## src/rtl/lv_fsm_pkg.sv

```systemverilog
// Shared types for the LV-die chip-mode controller.
// Holds the state encoding and its width.
package lv_fsm_pkg;

  localparam int CTRL_FSM_ST_W = 4;

  typedef enum logic [CTRL_FSM_ST_W-1:0] {
    ST_PWR_DWN  = 4'd0,
    ST_WAIT     = 4'd1,
    ST_TEST     = 4'd2,
    ST_NML      = 4'd3,
    ST_FAILSAFE = 4'd4,
    ST_FAULT    = 4'd5,
    ST_CFG      = 4'd6,
    ST_RST      = 4'd7,
    ST_BIST     = 4'd8
  } ctrl_st_e;

endpackage

```

## src/rtl/lv_err_qual.sv

```systemverilog
// One error source: debounce counter, qualified level and sticky flag.
// Ports: clk, rst_n, raw, mask, clr, clr_all, dbnc in; qual, sticky out.
module lv_err_qual #(
  parameter int DBNC_W = 4
) (
  input  logic              clk,
  input  logic              rst_n,
  input  logic              raw,
  input  logic              mask,
  input  logic              clr,
  input  logic              clr_all,
  input  logic [DBNC_W-1:0] dbnc,
  output logic              qual,
  output logic              sticky
);

  logic [DBNC_W-1:0] cnt;
  logic              qual_set;

  assign qual_set = raw & ~mask & ~qual & (cnt >= dbnc);

  always_ff @(posedge clk) begin
    if (!rst_n) begin
      cnt    <= '0;
      qual   <= 1'b0;
      sticky <= 1'b0;
    end else begin
      if (!raw || mask) begin
        cnt  <= '0;
        qual <= 1'b0;
      end else if (cnt >= dbnc) begin
        qual <= 1'b1;
      end else begin
        cnt <= cnt + 1'b1;
      end
      // A fresh qualification always wins over any clear.
      if (qual_set) begin
        sticky <= 1'b1;
      end else if (clr_all) begin
        sticky <= 1'b0;
      end else if (clr && !qual) begin
        sticky <= 1'b0;
      end
    end
  end

endmodule

```

## src/rtl/lv_err_fsm_ctrl.sv

```systemverilog
// LV-die chip-mode FSM with error qualification, recovery and efuse load.
// Ports: mode/efuse/error inputs in; block enables, intb, state, sticky out.
module lv_err_fsm_ctrl
  import lv_fsm_pkg::*;
#(
  parameter int ERR_NUM = 16,
  parameter int DBNC_W  = 4,
  parameter int RCV_W   = 8,
  parameter int TMO_W   = 10
) (
  input  logic               i_clk,
  input  logic               i_rst_n,
  input  logic               i_pwr_on,
  input  logic               i_io_test_mode,
  input  logic               i_io_fsenb_n,
  input  logic [ERR_NUM-1:0] i_err_raw,
  input  logic [ERR_NUM-1:0] i_reg_err_mask,
  input  logic [ERR_NUM-1:0] i_reg_err_crit,
  input  logic [ERR_NUM-1:0] i_reg_err_clr,
  input  logic [DBNC_W-1:0]  i_reg_dbnc_cyc,
  input  logic [RCV_W-1:0]   i_reg_rcv_cyc,
  input  logic               i_reg_auto_rcv_en,
  input  logic               i_reg_nml_en,
  input  logic               i_reg_cfg_en,
  input  logic               i_reg_bist_en,
  input  logic               i_reg_rst_en,
  input  logic               i_efuse_vld,
  input  logic               i_efuse_load_done,
  output logic               o_efuse_load_req,
  output logic               o_efuse_tmo_err,
  output logic               o_pwm_en,
  output logic               o_fsc_en,
  output logic               o_spi_en,
  output logic               o_bist_en,
  output logic               o_intb_n,
  output logic [CTRL_FSM_ST_W-1:0] o_cur_st,
  output logic [ERR_NUM-1:0] o_err_sticky
);

  localparam logic [TMO_W-1:0] TMO_MAX  = '1;
  localparam logic [TMO_W-1:0] TMO_LAST = TMO_MAX - 1'b1;

  ctrl_st_e cur_st, nxt_st, run_st;

  logic [ERR_NUM-1:0] qual;
  logic               crit_err, any_err, clr_all;
  logic [RCV_W-1:0]   rcv_cnt;
  logic [TMO_W-1:0]   tmo_cnt;
  logic               req_set, tmo_fire;

  assign crit_err = |(qual & i_reg_err_crit);
  assign any_err  = |qual;
  assign clr_all  = (nxt_st == ST_RST) && (cur_st != ST_RST);
  assign run_st   = i_io_fsenb_n ? ST_NML : ST_FAILSAFE;
  assign o_cur_st = cur_st;

  for (genvar g = 0; g < ERR_NUM; g++) begin : g_qual
    lv_err_qual #(.DBNC_W(DBNC_W)) u_qual (
      .clk     (i_clk),
      .rst_n   (i_rst_n),
      .raw     (i_err_raw[g]),
      .mask    (i_reg_err_mask[g]),
      .clr     (i_reg_err_clr[g]),
      .clr_all (clr_all),
      .dbnc    (i_reg_dbnc_cyc),
      .qual    (qual[g]),
      .sticky  (o_err_sticky[g])
    );
  end

  // Timeout fires on the edge the counter would reach all-ones;
  // a load_done on that same edge counts as success.
  assign tmo_fire = o_efuse_load_req & ~i_efuse_load_done &
                    (tmo_cnt == TMO_LAST);
  assign req_set  = (cur_st == ST_WAIT) & ~i_io_test_mode &
                    ~i_efuse_vld & ~o_efuse_load_req &
                    ~o_efuse_tmo_err;

  always_comb begin
    nxt_st = cur_st;
    if (!i_pwr_on) begin
      nxt_st = ST_PWR_DWN;
    end else begin
      case (cur_st)
        ST_PWR_DWN: nxt_st = ST_WAIT;
        ST_WAIT: begin
          if (i_io_test_mode ||
              (i_efuse_load_done && !i_efuse_vld) || tmo_fire)
            nxt_st = ST_TEST;
          else if (i_reg_nml_en && i_efuse_vld && !crit_err)
            nxt_st = run_st;
        end
        ST_TEST: begin
          if (!i_io_test_mode && i_efuse_vld) nxt_st = ST_WAIT;
        end
        ST_NML: begin
          if (i_reg_cfg_en)       nxt_st = ST_CFG;
          else if (crit_err)      nxt_st = ST_FAULT;
          else if (!i_io_fsenb_n) nxt_st = ST_FAILSAFE;
          else if (any_err)       nxt_st = ST_FAULT;
        end
        ST_FAILSAFE: begin
          if (crit_err)          nxt_st = ST_FAULT;
          else if (i_io_fsenb_n) nxt_st = ST_NML;
        end
        ST_FAULT: begin
          if (i_reg_cfg_en)
            nxt_st = ST_CFG;
          else if (i_reg_auto_rcv_en && rcv_cnt == i_reg_rcv_cyc)
            nxt_st = run_st;
        end
        ST_CFG: begin
          if (i_reg_rst_en)                   nxt_st = ST_RST;
          else if (i_reg_bist_en && !crit_err) nxt_st = ST_BIST;
          else if (!i_reg_cfg_en && any_err)  nxt_st = ST_FAULT;
          else if (!i_reg_cfg_en)             nxt_st = run_st;
        end
        ST_RST: begin
          if (!i_reg_rst_en) nxt_st = ST_WAIT;
        end
        ST_BIST: begin
          if (!i_reg_bist_en) nxt_st = ST_CFG;
        end
        default: nxt_st = ST_PWR_DWN;
      endcase
    end
  end

  always_ff @(posedge i_clk) begin
    if (!i_rst_n) begin
      cur_st    <= ST_PWR_DWN;
      o_pwm_en  <= 1'b0;
      o_fsc_en  <= 1'b0;
      o_spi_en  <= 1'b0;
      o_bist_en <= 1'b0;
      o_intb_n  <= 1'b1;
    end else begin
      cur_st    <= nxt_st;
      o_pwm_en  <= (nxt_st == ST_NML) ||
                   ((nxt_st == ST_FAULT) && !crit_err);
      o_fsc_en  <= (nxt_st == ST_FAILSAFE);
      o_spi_en  <= (nxt_st != ST_PWR_DWN);
      o_bist_en <= (nxt_st == ST_BIST);
      o_intb_n  <= !((nxt_st == ST_PWR_DWN) || (nxt_st == ST_WAIT) ||
                     (nxt_st == ST_FAULT) || (nxt_st == ST_RST) ||
                     ((nxt_st == ST_CFG) && any_err));
    end
  end

  always_ff @(posedge i_clk) begin
    if (!i_rst_n) begin
      rcv_cnt <= '0;
    end else if (cur_st != ST_FAULT || any_err) begin
      rcv_cnt <= '0;
    end else if (rcv_cnt < i_reg_rcv_cyc) begin
      rcv_cnt <= rcv_cnt + 1'b1;
    end
  end

  always_ff @(posedge i_clk) begin
    if (!i_rst_n) begin
      o_efuse_load_req <= 1'b0;
      o_efuse_tmo_err  <= 1'b0;
      tmo_cnt          <= '0;
    end else begin
      if (req_set)
        o_efuse_load_req <= 1'b1;
      else if (i_efuse_load_done || tmo_fire)
        o_efuse_load_req <= 1'b0;
      tmo_cnt <= o_efuse_load_req ? tmo_cnt + 1'b1 : '0;
      if (cur_st == ST_PWR_DWN || cur_st == ST_RST)
        o_efuse_tmo_err <= 1'b0;
      else if (tmo_fire)
        o_efuse_tmo_err <= 1'b1;
    end
  end

endmodule

```

## config.mk

```make
export PLATFORM = ihp-sg13g2
export DESIGN_NAME = lv_err_fsm_ctrl
export DESIGN_NICKNAME = d
export VERILOG_FILES = /design/src/rtl/lv_fsm_pkg.sv /design/src/rtl/lv_err_qual.sv /design/src/rtl/lv_err_fsm_ctrl.sv
export SDC_FILE = /design/constraint.sdc
export NUM_CORES = 1
export LEC_CHECK = 0
export BUFFER_PORTS_ARGS = -buffer_cell sg13g2_buf_4
export CAP_MARGIN = 20
export CELL_PAD_IN_SITES_DETAIL_PLACEMENT = 0
export CELL_PAD_IN_SITES_GLOBAL_PLACEMENT = 1
export CORE_AREA = 18 18 188 191
export DETAILED_ROUTE_END_ITERATION = 16
export DIE_AREA = 0 0 206 209
export PLACE_DENSITY = 0.92
export SETUP_SLACK_MARGIN = 0.5
export SLEW_MARGIN = 20
export SYNTH_ARGS = -nofsm -noshare
export SYNTH_HDL_FRONTEND = slang
export SYNTH_SLANG_ARGS = --single-unit
```

## constraint.sdc

```tcl
create_clock -name i_clk -period 2.1 [get_ports i_clk]
set_input_delay 0 -clock i_clk [delete_from_list [all_inputs] [get_ports i_clk]]
set_output_delay 0 -clock i_clk [all_outputs]
set_load 0.03 [all_outputs]
```

* Yosys cells after proc, flatten, opt, wreduce, memory -nomap -nowiden
Cells that the tools add are included.
W data, S select, Z words.
** Word-level totals
- Register bits :: 125
- Word-level logic and storage cells :: 405
- Bits of input ports :: 88
- Output and inout bits :: 27
** Operators by class
- Bitwise operators :: 93
- Magnitude comparators :: 17
- Add/subtract/negate cells :: 18
- Mux-type cells :: 70
- Reductions and logical operators :: 130
- Eq/ne operators :: 19
** Operators with widths (number)
- $mux W4 :: 18
- $add A4 B1 Y4 const B :: 16
- $ge A4 B4 Y1 :: 16
- $and A1 B1 Y1 :: 54
- $mux W1 :: 50
- $reduce_bool A3 Y1 :: 16
- $not A1 Y1 :: 38
- $logic_not A1 Y1 :: 37
- $pmux W4 S9 :: 1
- $reduce_or A2 Y1 :: 18
- $eq A4 B3 Y1 const B :: 8
- $reduce_or A16 Y1 :: 2
- $logic_and A1 B1 Y1 :: 26
- $logic_or A1 B1 Y1 :: 26
- $and A16 B16 Y16 :: 1
- $eq A4 B2 Y1 const B :: 3
- $add A10 B1 Y10 const B :: 1
- $eq A10 B10 Y1 const B :: 1
- $add A8 B1 Y8 const B :: 1
- $eq A4 B1 Y1 const B :: 2
- $eq A4 B4 Y1 const B :: 2
- $eq A8 B8 Y1 :: 1
- $logic_not A4 Y1 :: 2
- $lt A8 B8 Y1 :: 1
- 5 further kinds :: 6

* Longest topological paths before layout
Gate-level depths: netlist of run 1.
- Word-level depth :: 14
- Gate-level depth with buffers :: 12
- Gate-level depth less buffers :: 8

* Cells and area by module
A second synthesis of run 1 with hierarchy kept.
** Unflattened totals
- Cells, all modules :: 973
- Area total of the unflattened synthesis :: 14081.1 µm²
** Modules (own cells, without submodules)
- lv_err_qual :: seq. area each 293.9 µm², cells an instance 44, area each 645.9 µm², instances 16
- lv_err_fsm_ctrl :: seq. area each 1371.7 µm², cells an instance 269, area each 3746.3 µm², instances 1

* Worst setup path after synthesis of run 1
Ideal clock, no wire load.
- Path kind :: register to register
- Start :: reg cur_st[0] (netlist: o_cur_st[0])
- End :: reg g_qual[0].u_qual.sticky
- Arrival :: 1.438 ns
- Setup time :: 0.126 ns
- Path buffers :: 3
- Period minus slack after synthesis :: 1.564 ns
- Required time :: 1.974 ns
- Path slack :: 0.536 ns
- Stages on the path, launching flop included :: 12
- Cell sequence :: dfrbpq_1 inv_1 nor4_1 and4_1 o21ai_1 nand4_1 buf_2 o21ai_1 buf_8 buf_16 o21ai_1 a21oi_1
** Between the ends
- Word-level cells in the longest chain between the ends :: 10
- Elaborated cells between the ends (all ways) :: 34
- Those cells by class :: eq/ne (10); mux (21); reduce/logical (3)
** RTL lines
- from (decl) :: line lv_err_fsm_ctrl.sv:43 : ctrl_st_e cur_st, nxt_st, run_st;
- from (signal assigned) :: line lv_err_fsm_ctrl.sv:138 : cur_st <= nxt_st;
- $mux W4 (on tied branches) :: line lv_err_fsm_ctrl.sv:116, lv_err_fsm_ctrl.sv:100
- $mux W4 (on tied branches) :: line lv_err_fsm_ctrl.sv:115, lv_err_fsm_ctrl.sv:99
- $mux W4 (on tied branches) :: line lv_err_fsm_ctrl.sv:114, lv_err_fsm_ctrl.sv:98
- $mux W4 (on tied branches) :: line lv_err_fsm_ctrl.sv:113, lv_err_fsm_ctrl.sv:97
- $pmux W4 S9 :: line lv_err_fsm_ctrl.sv:84 : case (cur_st)
- $mux W4 :: line lv_err_fsm_ctrl.sv:81 : if (!i_pwr_on) begin
- $eq A4 B3 Y1 :: line lv_err_fsm_ctrl.sv:53 : assign clr_all = (nxt_st == ST_RST) && (cur_st != ST_RST);
- $logic_and A1 B1 Y1 * :: line lv_err_fsm_ctrl.sv:53
- $mux W1 :: line lv_err_qual.sv:39 : end else if (clr_all) begin
- $mux W1 :: line lv_err_qual.sv:37 : if (qual_set) begin
- to (signal assigned) :: line lv_err_qual.sv:38 : sticky <= 1'b1;
- to (signal assigned) :: line lv_err_qual.sv:40 : sticky <= 1'b0;
- to (signal assigned) :: line lv_err_qual.sv:42 : sticky <= 1'b0;
- to (decl) :: line lv_err_qual.sv:14 : output logic sticky
Every way passes the cells marked *; elsewhere a longest branch is shown, timed or not.
A chain may end at the register's enable or synchronous reset.

* Final worst setup path of run 1
- Start :: reg cur_st[1] (netlist: o_cur_st[1])
- End :: reg o_pwm_en
** Between the ends
- Word-level cells in the longest chain between the ends :: 9
- Elaborated cells between the ends (all ways) :: 32
- Those cells by class :: eq/ne (10); mux (19); reduce/logical (3)
** RTL lines
- $mux W4 (on tied branches) :: line lv_err_fsm_ctrl.sv:116, lv_err_fsm_ctrl.sv:100
- $mux W4 (on tied branches) :: line lv_err_fsm_ctrl.sv:115, lv_err_fsm_ctrl.sv:99
- $mux W4 (on tied branches) :: line lv_err_fsm_ctrl.sv:114, lv_err_fsm_ctrl.sv:98
- $mux W4 (on tied branches) :: line lv_err_fsm_ctrl.sv:113, lv_err_fsm_ctrl.sv:97
- $pmux W4 S9 * :: line lv_err_fsm_ctrl.sv:84
- $mux W4 * :: line lv_err_fsm_ctrl.sv:81
- $eq A4 B3 Y1 :: line lv_err_fsm_ctrl.sv:140 : ((nxt_st == ST_FAULT) && !crit_err);
- $logic_and A1 B1 Y1 :: line lv_err_fsm_ctrl.sv:140
- $logic_or A1 B1 Y1 * :: line lv_err_fsm_ctrl.sv:139 : o_pwm_en <= (nxt_st == ST_NML) ||
- to (signal assigned) :: line lv_err_fsm_ctrl.sv:139
- to (decl) :: line lv_err_fsm_ctrl.sv:31 : output logic o_pwm_en,
Marks and branches as above.

==> summary.log, run 1 <==
INFO  run_status     run_status=finished, violations left
INFO  run_status     violated_checks=fanout limit
INFO  clock_tree     clk_path_buf_depth=3
INFO  logic_synthesis yosysUniqueCellTypes=34
INFO  die            dieArea=43100µm²
INFO  drt            metal4_wirelength=1.24mm
INFO  setup_path     critPathCaptureType=flop
INFO  pwr            clock_power_share=46.1%
INFO  setup_path     worstSetupStartpointType=flop
INFO  logic_synthesis average_size_of_a_mapped_cell=15.4µm²
INFO  pwr            vdd_ir_drop_max=0.00555V
INFO  drt            detailedRoute.firstIterationViolations=380
INFO  die            floorplan.die.height=209µm
INFO  sta            final.setup_skew=0.00852ns
INFO  clock_tree     tritoncts.num_buffers=49
INFO  global_route   track_usage=9.11%
INFO  run            cap_violations=0
INFO  clock_tree     clock_latency=0.37ns
INFO  layout         num_antenna_cells=0
INFO  sta            final_critical_path_share_of_the_clock_period=78.0%
INFO  logic_synthesis post-synth-top-area-fraction=46.4%
INFO  drt            via_count=6687
INFO  setup_path     timing.reg2reg.setup_slack=0.46ns
INFO  drt            drt_drc_violations_left=0
INFO  setup_path     cp_slowest_cell=dfrbpq_1
INFO  logic_synthesis synth_ff_type=dfrbpq_1
INFO  setup_path     critPathRequiredTime=2.34ns
INFO  drt            number_of_iterations_in_the_first_detailed_routing_pass=5
INFO  setup_path     top_fanout_value_on_the_critical_path=7
INFO  clock_tree     cts.sinks=124
INFO  placed_design  port_buffers=114
INFO  global_route   number_of_antenna_violations_at_the_first_check_in_global_routing=0
INFO  global_route   grt_max_degree=17
INFO  logic_synthesis synth_comb_area_leader=simple AND/OR/NAND/NOR gates
INFO  die            number_of_top_level_pins=115
INFO  pwr            leakage=795nW
INFO  global_route   grt_first_pass_wirelength=45.5mm
INFO  sta            maxSlewHeadroom=86.9%
INFO  die            core_area=28800µm²
INFO  logic_synthesis yosysWarningCount=1
INFO  placed_design  final_weighted_congestion_in_routability_driven_placement=0.541
INFO  clock_tree     cts_root_buffer=buf_8
INFO  layout         stdcell_count=1200
INFO  sta            slew_worst_pin=0.329ns
INFO  logic_synthesis post_synth_inst_count=853
INFO  sta            report.final.setup_viol=0
INFO  global_route   vias_in_the_first_global_route=6870
INFO  layout         syn_to_final_growth=38.8%
INFO  sta            pins_over_their_fanout_limit=1
INFO  drt            vias_per_cell=5.57
INFO  placed_design  dp_cells=1051
INFO  setup_path     critPathKind=flop to flop
INFO  sta            timing_max_transition_violations_final=0
INFO  sta            totalNegativeSetupSlack=0ns
INFO  logic_synthesis ys_seq_area_share=46.4%
INFO  pwr            p_sw=1.14mW
INFO  clock_tree     cts-htree-levels=5
INFO  pwr            p_comb_share=6.6%
INFO  setup_path     cpMostUsedCell=buf_1
INFO  drt            residual_antenna_violating_net_count_after_detailed_routing=0
INFO  logic_synthesis synth.ff_latch_count=124
INFO  sta            rsz0062_at_grt=yes
INFO  die            core.rowCount=45
INFO  die            die_width=206µm
INFO  logic_synthesis synth_compound_area_share=13.6%
INFO  sta            fmax=611MHz
INFO  logic_synthesis synthTopCellsByArea=dfrbpq_1 (46%), nor2_1 (5.4%), a21oi_1 (5.2%)
INFO  global_route   globalRouteOverflowTotal=0
INFO  pwr            seq_power_share=47.3%
INFO  logic_synthesis post_synth_instance_area=13100µm²
INFO  logic_synthesis synth_largest_area_cell=dfrbpq_1
INFO  logic_synthesis yosys.area_share.simple=23.4%
INFO  drt            wl_metal2=15.2mm
INFO  clock_tree     tritoncts=built
INFO  drt            routed-wl-metal3=12.4mm
INFO  setup_path     crit_path_max_incr_delay=0.21ns
INFO  die            start_util=45.4%
INFO  sta            min_period=1.64ns
INFO  drt            post_drt_wl_per_cell=24.0µm
INFO  layout         post_route_cells_drive_above_1_share=16.8%
INFO  die            tapCellCount=0
INFO  drt            total_length_of_routed_wires=28.8mm
INFO  layout         finish.net_count=1286
INFO  pwr            power_report.internal_total=5.74mW
INFO  logic_synthesis xor_xnor_share_of_the_synthesized_area=7.76%
INFO  setup_path     path_cells=buf_2, nand3b_1, nor3_1, o21ai_1, a21o_2, nand4_1, buf_1, buf_1, buf_2, nor2_2, buf_1, nor2_1, nor2b_1
INFO  worst_hold_path hold_class=input port to flop
INFO  setup_path     worst-endpoint-arrival=1.88ns
INFO  pwr            power.share.switching=16.6%
INFO  pwr            powerDensity=378nW/µm²
INFO  clock_tree     cts.reportedPaths.clkPinSlew=0.02ns
INFO  placed_design  dp_hpwl=21.3mm
INFO  sta            timing_hold_violations_final=0
INFO  logic_synthesis synth.mux.area_fraction=0.152%
cell families after synthesis:
group	count (synthesis)
AOI/OAI and AO/OA	173
xor gates and xnor gates	70
buffers and inverters	150
and+or+nand+nor	334
muxes	1
other	1
DFF	124
layer usage:
| metal | share of wire, % | GRT usage, % |
|---|---|---|
| Metal2 | 53 | 22.6 |
| Metal3 | 43 | 14.3 |
| Metal4 | 4.3 | 0.405 |
| Metal5 | 0.045 | 0 |
cell usage after synthesis, types with 2 or more instances:
cell        n
dfrbpq_1  124
xor2_1     38
nor3_1      9
buf_8       5
and3_1      4
a22oi_1    15
and2_1      7
nor4_1      5
buf_4       2
a21o_1     15
buf_2      23
nand2_1    46
a21oi_1    75
inv_1      70
nor2b_1    24
or3_1      18
nand3_1    27
nor2_1     97
nand4_1    27
o21ai_1    45
nor4_2      4
a221oi_1   22
buf_1      48
and4_1      4
xnor2_1    32
nand2b_1   38
nand3b_1   22
worst max-delay path, delay by kind of cell, from the launching register on:
| family | cells | cell delay [ns] |
|---|---|---|
| AOI/OAI and AO/OA | 2 | 0.21 |
| buffers and inverters | 5 | 0.44 |
| DFF | 1 | 0.21 |
| and+or+nand+nor | 6 | 0.67 |
registers in the layout, summed over array words and instances, names as in the netlist, 3 cells and up:
register / cells
tmo_cnt: 10
rcv_cnt: 8
g_qual.u_qual.cnt: 64
o_cur_st: 3
g_qual.u_qual.sticky: 16
g_qual.u_qual.qual: 16
power groups by stage:
stage / clock [mW] / combinational [mW] / sequential (mW)
after floorplan: 0 / 0.204 / 3.28
final: 3.17 / 0.457 / 3.25
after global routing: 3.32 / 0.498 / 3.25
after CTS: 3.19 / 0.440 / 3.25
after global placement: 0 / 0.346 / 3.28
after detailed placement: 0 / 0.349 / 3.28
worst paths after layout:
kind	cells past startpoint	endpoint	startpoint
setup / recovery	13	o_pwm_en$_SDFF_PN0_	o_cur_st[1]$_SDFF_PN0_
hold / removal	4	g_qual[2].u_qual.cnt[0]$_SDFFE_PP0N_	i_reg_err_mask[2]
setup reg to reg	13	o_pwm_en$_SDFF_PN0_	o_cur_st[1]$_SDFF_PN0_
hold reg to reg	2	g_qual[0].u_qual.cnt[3]$_SDFFE_PP0N_	g_qual[0].u_qual.cnt[3]$_SDFFE_PP0N_
cell usage in the layout (no fill, tap or decap), drive strengths merged, types with 9 or more instances in the layout:
cell type / synthesis / final
xnor2: 32 / 32
a21o: 16 / 16
nand2b: 38 / 38
nand3: 27 / 27
a21oi: 75 / 75
dfrbpq: 124 / 124
a221oi: 22 / 22
o21ai: 45 / 45
nand4: 27 / 27
tiehi: 1 / 124
nor4: 9 / 9
nor2: 97 / 97
nand2: 46 / 46
or3: 18 / 18
inv: 71 / 75
dlygate4sd3: 0 / 69
nor3: 9 / 9
nand3b: 22 / 22
buf: 79 / 230
a22oi: 15 / 15
xor2: 38 / 38
nor2b: 24 / 24
final cells by class:
| cell class | instances | area [µm²] |
|---|---|---|
| Clock buffer | 49 | 1500 |
| Clock inverter | 4 | 21.8 |
| Fill cell | 1475 | 10600 |
| Inverter | 71 | 390 |
| Multi-Input combinational cell | 578 | 5930 |
| Sequential cell | 124 | 6080 |
| Tie cell | 124 | 900 |
| Timing Repair Buffer | 250 | 3350 |
through the flow:
step | utilization [%] | instance area [µm²] | hold slack, ns | total power [mW] | worst slack, ns
CTS | 62.6 | 18000 | 0.000810 | 6.88 | 0.498
global placement | 52.7 | 15200 | 0.207 | 3.62 | 0.235
detailed placement | 52.7 | 15200 | 0.210 | 3.62 | 0.0771
global route | 63.1 | 18200 | 0.0178 | 7.08 | 0.331
floorplan | - | 14000 | 0.114 | 3.48 | 0.536
finish | 63.1 | 18200 | 0.0132 | 6.88 | 0.463
timing repair:
item	4_1_cts	5_1_grt
hold endpoints to repair	105	0
pin swaps	17	33
resized for setup	21	11
setup buffers	16	11
setup endpoints to repair	19	22
hold buffers	69	0
No activity file was read; power rests on OpenSTA's default activity.
==> run 2: changes to the inputs <==
ABC_AREA = 1   (was default)
CORE_AREA = 18 18 205 208   (was 18 18 188 191)
DIE_AREA = 0 0 223 226   (was 0 0 206 209)
PLACE_DENSITY = 0.87   (was 0.92)
clock period = 1.5 ns   (was 2.1 ns; I/O delays follow)
==> summary.log, run 2 <==
INFO  drt            metal4_wirelength=1.10mm
INFO  pwr            leakage=1070nW
INFO  layout         num_antenna_cells=0
INFO  sta            report.final.setup_viol=17
INFO  sta            slew_worst_pin=0.363ns
INFO  drt            via_count=7739
INFO  global_route   track_usage=8.14%
INFO  sta            rsz0062_at_grt=yes
INFO  worst_hold_path hold_class=input port to flop
INFO  setup_path     critPathKind=flop to flop
INFO  drt            wl_metal2=17.9mm
INFO  drt            detailedRoute.firstIterationViolations=415
INFO  die            die_width=223µm
INFO  pwr            clock_power_share=46.3%
INFO  layout         layout_top_registers=g_qual.u_qual.cnt x64, g_qual.u_qual.qual x16, g_qual.u_qual.sticky x16
INFO  sta            timing_max_transition_violations_final=0
INFO  sta            totalNegativeSetupSlack=-0.206ns
INFO  die            number_of_top_level_pins=115
INFO  sta            maxSlewHeadroom=85.5%
INFO  layout         post_route_cells_drive_above_1_share=33.4%
INFO  pwr            p_sw=1.66mW
INFO  drt            number_of_iterations_in_the_first_detailed_routing_pass=4
INFO  placed_design  final_weighted_congestion_in_routability_driven_placement=0.505
INFO  sta            setup_ws=-0.0230ns
INFO  sta            final_critical_path_share_of_the_clock_period=102%
INFO  run_status     run_status=finished, violations left
INFO  drt            routed-wl-metal3=12.8mm
INFO  logic_synthesis yosysUniqueCellTypes=27
INFO  clock_tree     clock_latency=0.37ns
INFO  layout         layout.cells.most_common=inv_1
INFO  clock_tree     cts_root_buffer=buf_8
INFO  clock_tree     cts.reportedPaths.clkPinSlew=0.03ns
INFO  logic_synthesis synth_largest_area_cell=dfrbpq_1
INFO  layout         syn_to_final_growth=47.6%
INFO  pwr            vdd_ir_drop_max=0.0118V
INFO  clock_tree     tritoncts=built
INFO  drt            post_drt_wl_per_cell=21.1µm
INFO  placed_design  dp_hpwl=23.2mm
INFO  die            core.rowCount=50
INFO  drt            vias_per_cell=5.15
INFO  setup_path     critPathRequiredTime=1.74ns
INFO  clock_tree     cts-htree-levels=5
INFO  clock_tree     cts.sinks=124
INFO  setup_path     critPathCaptureType=flop
INFO  logic_synthesis synthMostInstantiatedCell=inv_1
INFO  global_route   globalRouteOverflowTotal=0
INFO  logic_synthesis average_size_of_a_mapped_cell=12.8µm²
INFO  layout         largest_register_ff_count=64
INFO  setup_path     top_fanout_value_on_the_critical_path=8
INFO  logic_synthesis synth.ff_latch_count=124
INFO  sta            timing_hold_violations_final=0
INFO  clock_tree     clk_path_buf_depth=3
INFO  logic_synthesis synth_ff_type=dfrbpq_1
INFO  logic_synthesis ys_top_cells_by_count=inv_1 (196), nor2_1 (176), nand2_1 (142), dfrbpq_1 (124), a21oi_1 (90)
INFO  setup_path     worstSetupStartpointType=flop
INFO  logic_synthesis ys_seq_area_share=44.3%
INFO  logic_synthesis post_synth_instance_area=13700µm²
INFO  die            tapCellCount=0
INFO  drt            residual_antenna_violating_net_count_after_detailed_routing=0
INFO  logic_synthesis yosysWarningCount=1
INFO  placed_design  detailedPlace.worstSlack=-0.128ns
INFO  logic_synthesis synthTopCellsByArea=dfrbpq_1 (44%), nor2_1 (9.3%), inv_1 (7.8%)
INFO  drt            drt_drc_violations_left=0
INFO  setup_path     worst-endpoint-arrival=1.76ns
INFO  global_route   vias_in_the_first_global_route=7607
INFO  die            core_area=35300µm²
INFO  die            start_util=38.9%
INFO  pwr            p_comb_share=6.9%
INFO  sta            final.setup_skew=0.00778ns
INFO  sta            fmax=657MHz
INFO  pwr            powerDensity=480nW/µm²
INFO  global_route   grt_max_degree=17
INFO  logic_synthesis post-synth-top-area-fraction=44.3%
INFO  sta            min_period=1.52ns
INFO  die            floorplan.die.height=226µm
INFO  logic_synthesis post_synth_inst_count=1076
INFO  pwr            seq_power_share=46.9%
INFO  placed_design  port_buffers=114
INFO  layout         final_cell_mix=inv_1 (159), tiehi (124), nor2_1 (119)
INFO  run            cap_violations=0
INFO  pwr            finalPower=9.72mW
INFO  drt            total_length_of_routed_wires=31.7mm
INFO  sta            pins_over_their_fanout_limit=1
INFO  pwr            power.share.switching=17.0%
INFO  global_route   grt_first_pass_wirelength=47.9mm
INFO  pwr            power_report.internal_total=8.06mW
INFO  layout         finish.net_count=1584
INFO  sta            holdWs=0.0327ns
INFO  clock_tree     tritoncts.num_buffers=49
INFO  global_route   number_of_antenna_violations_at_the_first_check_in_global_routing=0
INFO  layout         registers.top_by_ff_count=g_qual.u_qual.cnt
INFO  die            dieArea=50400µm²
INFO  run_status     violated_checks=fanout limit, setup timing
[run 2: changes by cell type in the layout (fill, tap and decap cells not counted), moves of 36 or more]
cell      previous run  this run
a21oi_2              1        37
buf_1               52       114
dfrbpq_1           120        80
dfrbpq_2             4        44
inv_1               73       159
nand2_1             44        88
nand2_2              2        93
nor2_2               1        69
nor3_1               8        48
xor2_1              38         0
[run 2: through the flow]
step,cells,utilization [%],instance area [µm²]
floorplan,1199,-,14700
global placement,1310,46.2,16300
detailed placement,1310,46.2,16300
CTS,1457,54.8,19300
global route,1503,57.4,20300
finish,1503,57.4,20300
[run 2: area by class of cell]
cell class,count,area [µm²]
tie,124,900
clock buffer,54,1540
sequential,124,6150
multi-input combinational,700,6860
clock inverter,4,21.8
fill,1988,15000
timing repair buffer,299,3590
inverter,198,1190
[run 2: path summary, 6_finish.rpt]
path,startpoint,end,slack (ns),cells past startpoint
setup / recovery,g_qual[1].u_qual.qual$_SDFFE_PP0P_,g_qual[10].u_qual.sticky$_SDFFE_PN0P_,-0.02,17
hold reg to reg,tmo_cnt[0]$_SDFF_PN0_,tmo_cnt[0]$_SDFF_PN0_,0.30,1
setup reg to reg,g_qual[1].u_qual.qual$_SDFFE_PP0P_,g_qual[10].u_qual.sticky$_SDFFE_PN0P_,-0.02,17
hold / removal,i_efuse_load_done,o_efuse_tmo_err$_SDFFE_PP0P_,0.03,7
[run 2: critical path, stage by stage, from the launching register on]
cell	delay [ns]
dfrbpq_2	0.19
nor2_1	0.07
nand2_1	0.07
nor2_2	0.09
nand2_2	0.09
nor2_2	0.09
nand2_2	0.08
nand2_1	0.06
nand2_2	0.05
nand2_1	0.04
nand2_1	0.05
nand2_1	0.04
nor2_1	0.04
nor2_2	0.08
nand2_2	0.11
buf_8	0.13
nand2_2	0.04
a21oi_2	0.05
[run 2: power by group through the flow]
stage / sequential [mW] / combinational, mW / clock, mW
finish: 4.56 / 0.668 / 4.50
global route: 4.56 / 0.733 / 4.72
CTS: 4.55 / 0.628 / 4.54
detailed placement: 4.58 / 0.511 / 0
global placement: 4.58 / 0.508 / 0
floorplan: 4.58 / 0.274 / 0
[run 2: per-layer routing]
| layer | vias up | global-route usage (%) | share of wire [%] |
|---|---|---|---|
| Metal3 | 172 | 12.4 | 40 |
| Metal5 | - | 0 | 0 |
| Metal2 | 3386 | 20.9 | 56 |
| Metal1 | 4181 | - | - |
| Metal4 | 0 | 0.00854 | 3.5 |
[run 2: cells by family after synthesis]
family / count (synthesis) / synth area share, %
AOI/OAI and AO/OA: 134 / 9.41
xor gates and xnor gates: 10 / 1.06
buffers and inverters: 251 / 11.4
DFF: 124 / 44.3
other: 1 / 0.0529
and+or+nand+nor: 556 / 33.9
[run 2: what timing repair did]
item / CTS / global route
setup buffers: 34 / 46
endpoints found under the setup margin: 66 / 92
hold buffers: 55 / 0
pin swaps: 23 / 87
resized for setup: 70 / 176
endpoints found under the hold margin: 105 / 0
==> run 3: changes to the inputs <==
CORE_AREA = 18 18 189 192   (was 18 18 205 208)
DIE_AREA = 0 0 207 210   (was 0 0 223 226)
PLACE_DENSITY = 0.95   (was 0.87)
clock period = 1.8 ns   (was 1.5 ns; I/O delays follow)
==> summary.log, run 3 (synthesized netlist as in run 2, its figures left out) <==
INFO  sta            pins_over_their_fanout_limit=1
INFO  sta            rsz0062_at_grt=yes
INFO  setup_path     critPathTopFamily=simple AND/OR/NAND/NOR gates
INFO  setup_path     cp_slowest_cell=dfrbpq_2
INFO  drt            vias_per_cell=5.24
INFO  placed_design  dp_hpwl=22.7mm
INFO  drt            residual_antenna_violating_net_count_after_detailed_routing=0
INFO  die            core.rowCount=45
INFO  sta            final.setup_skew=0.00568ns
INFO  global_route   track_usage=9.24%
INFO  clock_tree     clk_path_buf_depth=3
INFO  global_route   grt_max_degree=17
INFO  layout         post_route_cells_drive_above_1_share=22.9%
INFO  die            core_area=29000µm²
INFO  layout         stdcell_count=1450
INFO  layout         syn_to_final_growth=40.7%
INFO  sta            report.final.setup_viol=0
INFO  global_route   vias_in_the_first_global_route=7483
INFO  layout         finish.net_count=1532
INFO  run_status     run_status=finished, violations left
INFO  drt            drt_drc_violations_left=0
INFO  pwr            leakage=740nW
INFO  clock_tree     cts-htree-levels=5
INFO  clock_tree     cts.sinks=124
INFO  clock_tree     cts.reportedPaths.clkPinSlew=0.02ns
INFO  sta            final_critical_path_share_of_the_clock_period=86.2%
INFO  clock_tree     tritoncts.num_buffers=49
INFO  run_status     violated_checks=fanout limit
INFO  setup_path     worstSetupStartpointType=flop
INFO  setup_path     crit_path_max_incr_delay=0.20ns
INFO  die            die_width=207µm
INFO  layout         final_cell_mix=inv_1 (193), nor2_1 (158), tiehi (124)
INFO  clock_tree     tritoncts=built
INFO  drt            total_length_of_routed_wires=30.7mm
INFO  setup_path     path_cells=nand2_2, nand2_2, nor2_2, nand2_2, nor2_2, buf_2, nand2_2, nand2_2, nor2b_1, nor2_2, nor2_1, nand2_2, buf_1, nor2b_1, nand2_1, a21oi_1
INFO  setup_path     worst-endpoint-arrival=1.79ns
INFO  setup_path     top_fanout_value_on_the_critical_path=3
INFO  clock_tree     clock_latency=0.37ns
INFO  sta            holdWs=0.0301ns
INFO  sta            totalNegativeSetupSlack=0ns
INFO  pwr            powerDensity=417nW/µm²
INFO  sta            timing_max_transition_violations_final=0
INFO  drt            detailedRoute.firstIterationViolations=419
INFO  drt            routed-wl-metal3=12.5mm
INFO  layout         num_antenna_cells=0
INFO  layout         layout_top_registers=g_qual.u_qual.cnt x64, g_qual.u_qual.qual x16, g_qual.u_qual.sticky x16
INFO  worst_hold_path hold_class=input port to flop
INFO  run            cap_violations=0
INFO  drt            wl_metal2=16.9mm
INFO  global_route   number_of_antenna_violations_at_the_first_check_in_global_routing=0
INFO  setup_path     cpMostUsedCell=nand2_2
INFO  setup_path     critPathKind=flop to flop
INFO  sta            min_period=1.55ns
INFO  drt            via_count=7597
INFO  setup_path     critPathCaptureType=flop
INFO  drt            post_drt_wl_per_cell=21.2µm
INFO  sta            fmax=644MHz
INFO  sta            maxSlewHeadroom=89.8%
INFO  layout         largest_register_ff_count=64
INFO  die            number_of_top_level_pins=115
INFO  drt            number_of_iterations_in_the_first_detailed_routing_pass=5
INFO  layout         area.sequential=6120µm²
INFO  placed_design  final_weighted_congestion_in_routability_driven_placement=0.521
INFO  layout         area_of_combinational_cells_with_multiple_inputs=6360µm²
INFO  die            floorplan.die.height=210µm
INFO  setup_path     crit_buf_inv=2
INFO  global_route   grt_first_pass_wirelength=47.1mm
INFO  placed_design  dp_cells=1287
INFO  die            dieArea=43500µm²
INFO  sta            timing_hold_violations_final=0
INFO  pwr            finalPower=8.06mW
INFO  pwr            vdd_ir_drop_max=0.0161V
INFO  layout         final.fill_count=1476
INFO  die            tapCellCount=0
INFO  layout         layout.cells.most_common=inv_1
INFO  die            start_util=47.4%
INFO  placed_design  port_buffers=114
INFO  global_route   globalRouteOverflowTotal=0
INFO  layout         registers.top_by_ff_count=g_qual.u_qual.cnt
INFO  clock_tree     cts_root_buffer=buf_8
INFO  drt            metal4_wirelength=1.33mm
INFO  setup_path     critPathRequiredTime=2.03ns
INFO  sta            slew_worst_pin=0.255ns
run 3: worst register-to-register path: cells and delay by family, from the launching register on:
kind	cells	stage delay (ns)
flip-flops	1	0.20
AO/OA/AOI/OAI	1	0.08
buffers and inverters	2	0.21
AND/OR/NAND/NOR	13	0.94
run 3: layout make-up:
type                       count  share of cell area (%)
inverter                     198                    5.68
clock inverter                 4                   0.113
timing repair buffer         247                    17.0
multi-input combinational    700                    32.9
clock buffer                  53                    7.94
tie                          124                    4.66
sequential                   124                    31.7
run 3: repair_timing:
action,4_1_cts,5_1_grt
resized for setup,36,58
setup endpoints to repair,28,32
gates cloned,0,0
setup buffers,24,18
hold buffers,64,0
endpoints found under the hold margin,105,0
pin swaps,20,28
run 3: path summary, 6_finish.rpt:
kind	startpoint	end	slack, ns	cells past startpoint
min reg2reg	tmo_cnt[0]$_SDFF_PN0_	tmo_cnt[0]$_SDFF_PN0_	0.28	1
min	i_reg_rcv_cyc[7]	rcv_cnt[0]$_SDFFE_PP0N_	0.03	5
max reg2reg	g_qual[15].u_qual.qual$_SDFFE_PP0P_	o_pwm_en$_SDFF_PN0_	0.25	16
max	g_qual[15].u_qual.qual$_SDFFE_PP0P_	o_pwm_en$_SDFF_PN0_	0.25	16
run 3: where the power goes:
group / internal [mW] / switching (mW)
Combinational: 0.256 / 0.272
Clock: 2.66 / 1.08
Sequential: 3.78 / 0.0138
run 3: metrics by stage:
step | area (µm²) | setup WS [ns] | utilization (%)
2_1_floorplan | 14700 | 0.450 | -
3_3_place_gp | 16000 | 0.208 | 55.3
3_5_place_dp | 16000 | 0.194 | 55.3
4_1_cts | 19000 | 0.336 | 65.4
5_1_grt | 19300 | 0.165 | 66.6
6_report | 19300 | 0.248 | 66.6
run 3: routing by layer:
metal   GRT usage [%]  vias to the layer above  share of wire (%)
Metal5              0                        -              0.039
Metal4          0.120                        6                4.3
Metal3           13.9                      208                 41
Metal2           24.0                     3323                 55
Metal1              -                     4060                  -
